$ cat config.mk
export PLATFORM = asap7
export DESIGN_NAME = wb_mul_accel
export DESIGN_NICKNAME = d
export VERILOG_FILES = /design/src/rtl/wb_mul_pkg.sv /design/src/rtl/wb_mul_accel_seq_mul.sv /design/src/rtl/wb_mul_accel.sv
export SDC_FILE = /design/constraint.sdc
export NUM_CORES = 1
export LEC_CHECK = 0
export BUFFER_PORTS_ARGS = -buffer_cell BUFx2_ASAP7_75t_R
export CAP_MARGIN = 20
export CORE_ASPECT_RATIO = 1.1
export CORE_MARGIN = 1
export CORE_UTILIZATION = 45
export CORNER = WC
export DETAILED_ROUTE_END_ITERATION = 10
export SETUP_SLACK_MARGIN = 15.0
export SLEW_MARGIN = 10
export SYNTH_ARGS = -nofsm -noshare
export SYNTH_HDL_FRONTEND = slang
export SYNTH_HIERARCHICAL = 1
export SYNTH_MINIMUM_KEEP_SIZE = 0
export SYNTH_SLANG_ARGS = --single-unit
$ cat constraint.sdc
# times in ps, capacitances in fF
create_clock -name sys_clk -period 3480 [get_ports sys_clk]
set_input_delay 174 -clock sys_clk [delete_from_list [all_inputs] [get_ports sys_clk]]
set_output_delay 174 -clock sys_clk [all_outputs]
set_load 0.5 [all_outputs]
$ cat src/rtl/wb_mul_pkg.sv
// Shared definitions for the Wishbone multiplier accelerator.
// Holds the register map offsets, CTRL/STAT bit positions and the core state encoding.
package wb_mul_pkg;

    localparam logic [7:0] MC_OFF   = 8'h00;
    localparam logic [7:0] MP_OFF   = 8'h04;
    localparam logic [7:0] P0_OFF   = 8'h08;
    localparam logic [7:0] P1_OFF   = 8'h0C;
    localparam logic [7:0] CTRL_OFF = 8'h10;
    localparam logic [7:0] STAT_OFF = 8'h14;

    localparam int CTRL_SIGNED = 0;
    localparam int CTRL_ACC    = 1;
    localparam int CTRL_IRQ_EN = 2;

    localparam int STAT_BUSY = 0;
    localparam int STAT_DONE = 1;

    localparam logic [31:0] DEFAULT_RDATA = 32'hDEADBEEF;

    typedef enum logic [1:0] {
        CORE_IDLE = 2'd0,
        CORE_RUN  = 2'd1,
        CORE_DONE = 2'd2
    } core_state_e;

endpackage

$ cat src/rtl/wb_mul_accel_seq_mul.sv
// Sequential shift-add multiplier: one multiplier bit per cycle over WIDTH cycles.
// Signed operands are reduced to magnitudes and the product is negated in the DONE cycle.
module seq_mul
    import wb_mul_pkg::*;
#(
    parameter int WIDTH = 32
) (
    input  logic                 clk,
    input  logic                 rst,
    input  logic                 start,
    input  logic                 is_signed,
    input  logic                 acc,
    input  logic [WIDTH-1:0]     mc,
    input  logic [WIDTH-1:0]     mp,
    input  logic [2*WIDTH-1:0]   p_in,
    output logic [2*WIDTH-1:0]   p_out,
    output logic                 busy,
    output logic                 done
);

    localparam int CW = $clog2(WIDTH);

    core_state_e          state_q, state_d;
    logic [CW-1:0]        cnt_q, cnt_d;
    logic [WIDTH-1:0]     mcand_q, mcand_d;
    logic [2*WIDTH-1:0]   prod_q, prod_d;
    logic                 neg_q, neg_d;
    logic                 acc_q, acc_d;
    logic [WIDTH:0]       sum;
    logic [2*WIDTH-1:0]   result;

    // The most negative value maps onto itself, which is its correct unsigned magnitude.
    function automatic logic [WIDTH-1:0] magnitude(input logic [WIDTH-1:0] v, input logic s);
        return (s && v[WIDTH-1]) ? (~v + WIDTH'(1)) : v;
    endfunction

    always_comb begin
        // NOTE: every signal written here gets a default first, so no latch is inferred.
        state_d = state_q;
        cnt_d   = cnt_q;
        mcand_d = mcand_q;
        prod_d  = prod_q;
        neg_d   = neg_q;
        acc_d   = acc_q;
        sum     = {1'b0, prod_q[2*WIDTH-1:WIDTH]} + (prod_q[0] ? {1'b0, mcand_q} : '0);

        case (state_q)
            CORE_IDLE: begin
                if (start) begin
                    mcand_d = magnitude(mc, is_signed);
                    prod_d  = {{WIDTH{1'b0}}, magnitude(mp, is_signed)};
                    neg_d   = is_signed && (mc[WIDTH-1] ^ mp[WIDTH-1]);
                    acc_d   = acc;
                    cnt_d   = '0;
                    state_d = CORE_RUN;
                end
            end
            CORE_RUN: begin
                prod_d = {sum, prod_q[WIDTH-1:1]};
                cnt_d  = cnt_q + 1'b1;
                if (cnt_q == CW'(WIDTH - 1)) state_d = CORE_DONE;
            end
            CORE_DONE: state_d = CORE_IDLE;
            default:   state_d = CORE_IDLE;
        endcase

        result = neg_q ? -prod_q : prod_q;
        p_out  = acc_q ? (p_in + result) : result;
    end

    assign busy = (state_q != CORE_IDLE);
    assign done = (state_q == CORE_DONE);

    always_ff @(posedge clk or posedge rst) begin
        if (rst) begin
            state_q <= CORE_IDLE;
            cnt_q   <= '0;
            mcand_q <= '0;
            prod_q  <= '0;
            neg_q   <= 1'b0;
            acc_q   <= 1'b0;
        end else begin
            // NOTE: non-blocking assignments make every register sample pre-edge values.
            state_q <= state_d;
            cnt_q   <= cnt_d;
            mcand_q <= mcand_d;
            prod_q  <= prod_d;
            neg_q   <= neg_d;
            acc_q   <= acc_d;
        end
    end

endmodule

$ cat src/rtl/wb_mul_accel.sv
// Wishbone slave wrapper around seq_mul: register file, address decode,
// registered single-cycle ack with busy stalling, sticky DONE and level interrupt.
module wb_mul_accel
    import wb_mul_pkg::*;
#(
    parameter int         WIDTH     = 32,
    parameter logic [7:0] BASE_MASK = 8'hFF
) (
    input  logic        sys_clk,
    input  logic        wb_rst_i,
    input  logic        wbs_stb_i,
    input  logic        wbs_cyc_i,
    input  logic        wbs_we_i,
    input  logic [3:0]  wbs_sel_i,
    input  logic [31:0] wbs_adr_i,
    input  logic [31:0] wbs_dat_i,
    output logic        wbs_ack_o,
    output logic [31:0] wbs_dat_o,
    output logic [2:0]  irq
);

    logic [WIDTH-1:0]   mc_q, mc_d;
    logic [WIDTH-1:0]   mp_q, mp_d;
    logic [2:0]         ctrl_q, ctrl_d;
    logic [2*WIDTH-1:0] p_q, p_d;
    logic               done_q, done_d;
    logic               ack_q, ack_d;
    logic [31:0]        dat_q, dat_d;

    logic [7:0]         adr;
    logic               valid, ready, wr_fire, start;
    logic [WIDTH-1:0]   mp_wr;
    logic [63:0]        p_ext;
    logic [31:0]        rdata;
    logic               core_busy, core_done;
    logic [2*WIDTH-1:0] core_p;
    logic               unused_adr;

    function automatic logic [WIDTH-1:0] merge_lanes(input logic [WIDTH-1:0] cur,
                                                     input logic [31:0] data,
                                                     input logic [3:0] sel);
        logic [WIDTH-1:0] r;
        r = cur;
        for (int i = 0; i < WIDTH / 8; i++)
            if (sel[i]) r[8*i +: 8] = data[8*i +: 8];
        return r;
    endfunction

    assign adr        = wbs_adr_i[7:0] & BASE_MASK;
    assign unused_adr = ^wbs_adr_i[31:8];
    assign valid      = wbs_stb_i & wbs_cyc_i;
    assign mp_wr      = merge_lanes(mp_q, wbs_dat_i, wbs_sel_i);

    // Result reads and operand/CTRL writes wait for the core so they never see a half-done op.
    always_comb begin
        ready = 1'b1;
        if (core_busy) begin
            if (wbs_we_i && (adr == MC_OFF || adr == MP_OFF || adr == CTRL_OFF)) ready = 1'b0;
            if (!wbs_we_i && (adr == P0_OFF || adr == P1_OFF)) ready = 1'b0;
        end
    end

    assign ack_d   = valid & ~ack_q & ready;
    assign wr_fire = ack_d & wbs_we_i;
    assign start   = wr_fire && (adr == MP_OFF);

    always_comb begin
        mc_d   = mc_q;
        mp_d   = mp_q;
        ctrl_d = ctrl_q;
        done_d = done_q;
        p_d    = p_q;
        if (wr_fire) begin
            case (adr)
                MC_OFF:   mc_d = merge_lanes(mc_q, wbs_dat_i, wbs_sel_i);
                MP_OFF:   mp_d = mp_wr;
                CTRL_OFF: if (wbs_sel_i[0]) ctrl_d = wbs_dat_i[2:0];
                STAT_OFF: if (wbs_sel_i[0] && wbs_dat_i[STAT_DONE]) done_d = 1'b0;
                default:  ;
            endcase
        end
        if (start) done_d = 1'b0;
        // Completion overrides a same-edge write-1-to-clear.
        if (core_done) begin
            done_d = 1'b1;
            p_d    = core_p;
        end
    end

    always_comb begin
        p_ext = 64'(p_q);
        rdata = DEFAULT_RDATA;
        case (adr)
            MC_OFF:   rdata = 32'(mc_q);
            MP_OFF:   rdata = 32'(mp_q);
            P0_OFF:   rdata = p_ext[31:0];
            P1_OFF:   rdata = p_ext[63:32];
            CTRL_OFF: rdata = 32'(ctrl_q);
            STAT_OFF: begin
                rdata            = '0;
                rdata[STAT_BUSY] = core_busy;
                rdata[STAT_DONE] = done_q;
            end
            default:  ;
        endcase
    end

    assign dat_d = (ack_d && !wbs_we_i) ? rdata : '0;

    always_ff @(posedge sys_clk or posedge wb_rst_i) begin
        if (wb_rst_i) begin
            mc_q   <= '0;
            mp_q   <= '0;
            ctrl_q <= '0;
            p_q    <= '0;
            done_q <= 1'b0;
            ack_q  <= 1'b0;
            dat_q  <= '0;
        end else begin
            mc_q   <= mc_d;
            mp_q   <= mp_d;
            ctrl_q <= ctrl_d;
            p_q    <= p_d;
            done_q <= done_d;
            ack_q  <= ack_d;
            dat_q  <= dat_d;
        end
    end

    seq_mul #(.WIDTH(WIDTH)) u_core (
        .clk       (sys_clk),
        .rst       (wb_rst_i),
        .start     (start),
        .is_signed (ctrl_q[CTRL_SIGNED]),
        .acc       (ctrl_q[CTRL_ACC]),
        .mc        (mc_q),
        .mp        (mp_wr),
        .p_in      (p_q),
        .p_out     (core_p),
        .busy      (core_busy),
        .done      (core_done)
    );

    assign wbs_ack_o = ack_q;
    assign wbs_dat_o = dat_q;
    assign irq       = {2'b00, done_q & ctrl_q[CTRL_IRQ_EN]};

endmodule

==> run summary <==
Final setup viols: 0
Unrepaired setup endpoints after global routing: false
Tmin final: 1305 ps
VDD IR max: 0.000449 V
Worst Setup Path Type: flip-flop to flip-flop
ANT cells: 0
Nets: 3712
Slew Limit Fails: 0
Commonest cells after routing, fill and taps aside: 349 x INVx1, 286 x OA21x2, 270 x DFFASRHQNx1, 270 x TIEHIx1, 257 x NAND2x1
Post_cts resized: 0
Sequential share of power: 0.261
Core Rows: 119
Hold wc startpoint: wbs_dat_i[6]
Critical-path cell list: AND4x1 -> BUFx2 -> AND4x1 -> BUFx5 -> AND5x1 -> AO21x1 -> XNOR2x2 -> XNOR2x2 -> AND4x1 -> AND4x1 -> AO32x1 -> OR5x1 -> AND4x1 -> OA211x2 -> INVx1 -> NAND2x1 -> OA21x2
Die width: 31.5 um
Power Dens Cells: 751 nW/um2
Reg2reg end: p_ext[58]
Sw frac: 0.420
Most common cell after layout, fill and taps aside: INVx1
Starting Density: 0.455
CP top delay family: simple AND/OR/NAND/NOR gates
Num Clock Sinks: 270
Post-synthesis cell area: 430 um2
CTS tree: done
Clk buf depth: 3
Syn Area/Cell: 0.123 um2
Routability cong.: 0.648
Vias in the first global route: 28.4k
Internal power: 190 uW
Layout cell share with drive strength beyond 1: 0.336
Clk Tree Root Cell: BUFx8
Worst Hold Endpoint: mc_q[6]
Number of iterations in the first detailed-routing pass: 5
Primary FF master, synth: DFFASRHQNx1
Asr flop ratio synth: 1.00
Hold-critical path depth: 2
Comb pwr share: 0.558
Worst reg-to-reg path cell count: 17
Clock skew: 12.6 ps
Reg2reg start: u_core/prod_q[1]
Overflow after GRT: 0
Period Utilization, post-route: 0.375
Post-route ant nets: 0
Via count: 34.3k
Num CTS Buffers: 19
Die Height: 34.4 um
CP Depth: 17
Total core area: 946 um2
F_max: 766 MHz
Iteration-0 DRC Markers: 929
Worst setup EP type: flip-flop
Synth top area cells: DFFASRHQNx1 24%, XNOR2x2 7.6%, OA21x2 6.8%, NAND2x1 5.2%, AO21x1 5.1%
Sequential fraction of the synthesis area: 0.238
GRT Resource Usage Total: 0.129
Worst setup startpoint: u_core/prod_q[1]
Post-synth cell types: 54
Worst slew pin tran: 256 ps
Number of remaining DRC errors: 0
Synth top area share: 0.238
Top cell type by total area after synthesis: DFFASRHQNx1
Psw: 141 uW
Core Util, Final: 0.474
Setup TNS: 0 ps
Die area: 1080 um2
Status: finished clean
Post-CTS setup buffer count: 0
Final WL: 12.2 mm
Max-Cap Viols: 0
Worst path bufs/invs: 3
Final hold violation count: 0
WL per Instance: 3.09 um
First-pass GRT wire length: 17.4 mm
Input/output buffers: 82
Hold/Removal Path Class: input pin to flip-flop
Clock transition at path regs: 24 ps
Yosys warns: 33
Later-pin clock latency in the skew report: 132 ps
Cts hold-fix bufs: 0
Layout area overhead: 4.22%
Clock power frac: 0.181
H-tree levels: 1
CP Launch Type: flip-flop
Max stage delay on crit path: 139 ps
CP max-delay cell: AND5x1
CP most frequent cell: AND4x1
Worst Path Required: 3575 ps
Rel. slew slack: 0.201
#FFs+latches synth: 270
Vias/cell: 8.68
Pleak: 5290 nW
CP arrival: 1400 ps
Worst Path Max Fanout: 57
Pin count of the biggest net entering global routing: 81
Reg2reg setup slack: 2175 ps
Synthesized instance count: 3485
DP HPWL: 9.52 mm
IO Count: 109
[power groups by stage]
stage,clock network (mW),logic [mW],registers (mW)
final,0.0611,0.188,0.0879
after global routing,0.0641,0.196,0.0889
after detailed placement,0,0.186,0.0885
after floorplan,0,0.186,0.0725
after CTS,0.0617,0.186,0.0874
after global placement,0,0.185,0.0885
[synthesized netlist by cell type, types with 3 or more instances]
cell and number:
AO22x1 11, AO31x2 32, XOR2x2 77, OA221x2 4, NOR2x1 94, BUFx2 242, OR3x1 120, OR5x1 23
BUFx6f 6, AND5x1 55, MAJx2 64, AO32x1 79, OAI21x1 63, XNOR2x2 203, NAND3x2 3, NAND3x1 25
AOI21x1 76, OA222x2 8, NOR3x1 13, OR2x2 90, BUFx4f 3, DFFASRHQNx1 270, AOI221x1 7, AND4x1 120
INVx1 354, AOI211x1 26, NAND2x1 257, OAI22x1 17, AO221x1 79, AOI22x1 22, BUFx3 10, AND3x1 152
AO21x1 252, OA211x2 43, AO211x2 9, OA22x2 7, AND2x2 203, OA21x2 286, AO222x2 5, OA31x2 19
OR4x1 39
[through the flow]
step                cell area [um2]  total power [mW]  std cells  setup slack, ps  hold WS [ps]
global placement                440             0.274       3914             2218          98.9
CTS                             448             0.335       3946             2213          69.2
detailed placement              440             0.274       3914             2216          99.5
finish                          448             0.337       3946             2175          79.0
floorplan                       442             0.259       3754             2301          92.8
global route                    448             0.349       3946             2160          68.4
[final cells by class]
| class | count | area [um2] |
|---|---|---|
| Clock buffer | 26 | 6.60 |
| Clock inverter | 6 | 1.31 |
| Fill cell | 5301 | 497 |
| Inverter | 354 | 15.6 |
| Multi-Input combinational cell | 2596 | 292 |
| Sequential cell | 270 | 102 |
| Tap cell | 298 | 8.69 |
| Tie cell | 272 | 11.9 |
| Timing Repair Buffer | 124 | 9.64 |
[how the worst max path moves through the flow]
stage	endpoint	slack, ps
4_1_cts	p_ext[58]	2213
6_report	p_ext[58]	2175
3_5_place_dp	p_ext[58]	2216
3_3_place_gp	p_ext[58]	2218
2_1_floorplan	u_core/prod_q[57]	2301
5_1_grt	p_ext[58]	2160
[routing by layer]
metal / wire, um / GRT usage / up-vias
M2: 4760 / 0.311 / 19700
M3: 6130 / 0.274 / 1965
M5: 214 / 0.0153 / 0
M4: 1090 / 0.0255 / 151
M1: - / - / 12400
M6: 0 / 0 / 0
M7: 0 / 0 / -
[registers in the layout (all words and copies together) (netlist names)]
signal,flops
ctrl_q,3
done_q,1
u_core/mcand_q,32
u_core/neg_q,1
wbs_ack_o,1
wbs_dat_o,32
u_core/cnt_q,5
mp_q,32
p_ext,64
mc_q,32
u_core/state_q,2
u_core/acc_q,1
u_core/prod_q,64
[cell families (layout without fill, tap and decap cells)]
kind of cell,after synthesis,in the layout,share of synthesized area
and+or+nand+nor,1202,1202,0.265
xor gates and xnor gates,280,280,0.104
AOI/OAI and AO/OA,1048,1048,0.290
buffers and inverters,616,510,0.0825
DFF,270,270,0.238
other,3,272,0.000305
adders and majority gates,66,66,0.0205
Note: power is estimated with default switching activity, not from simulation.
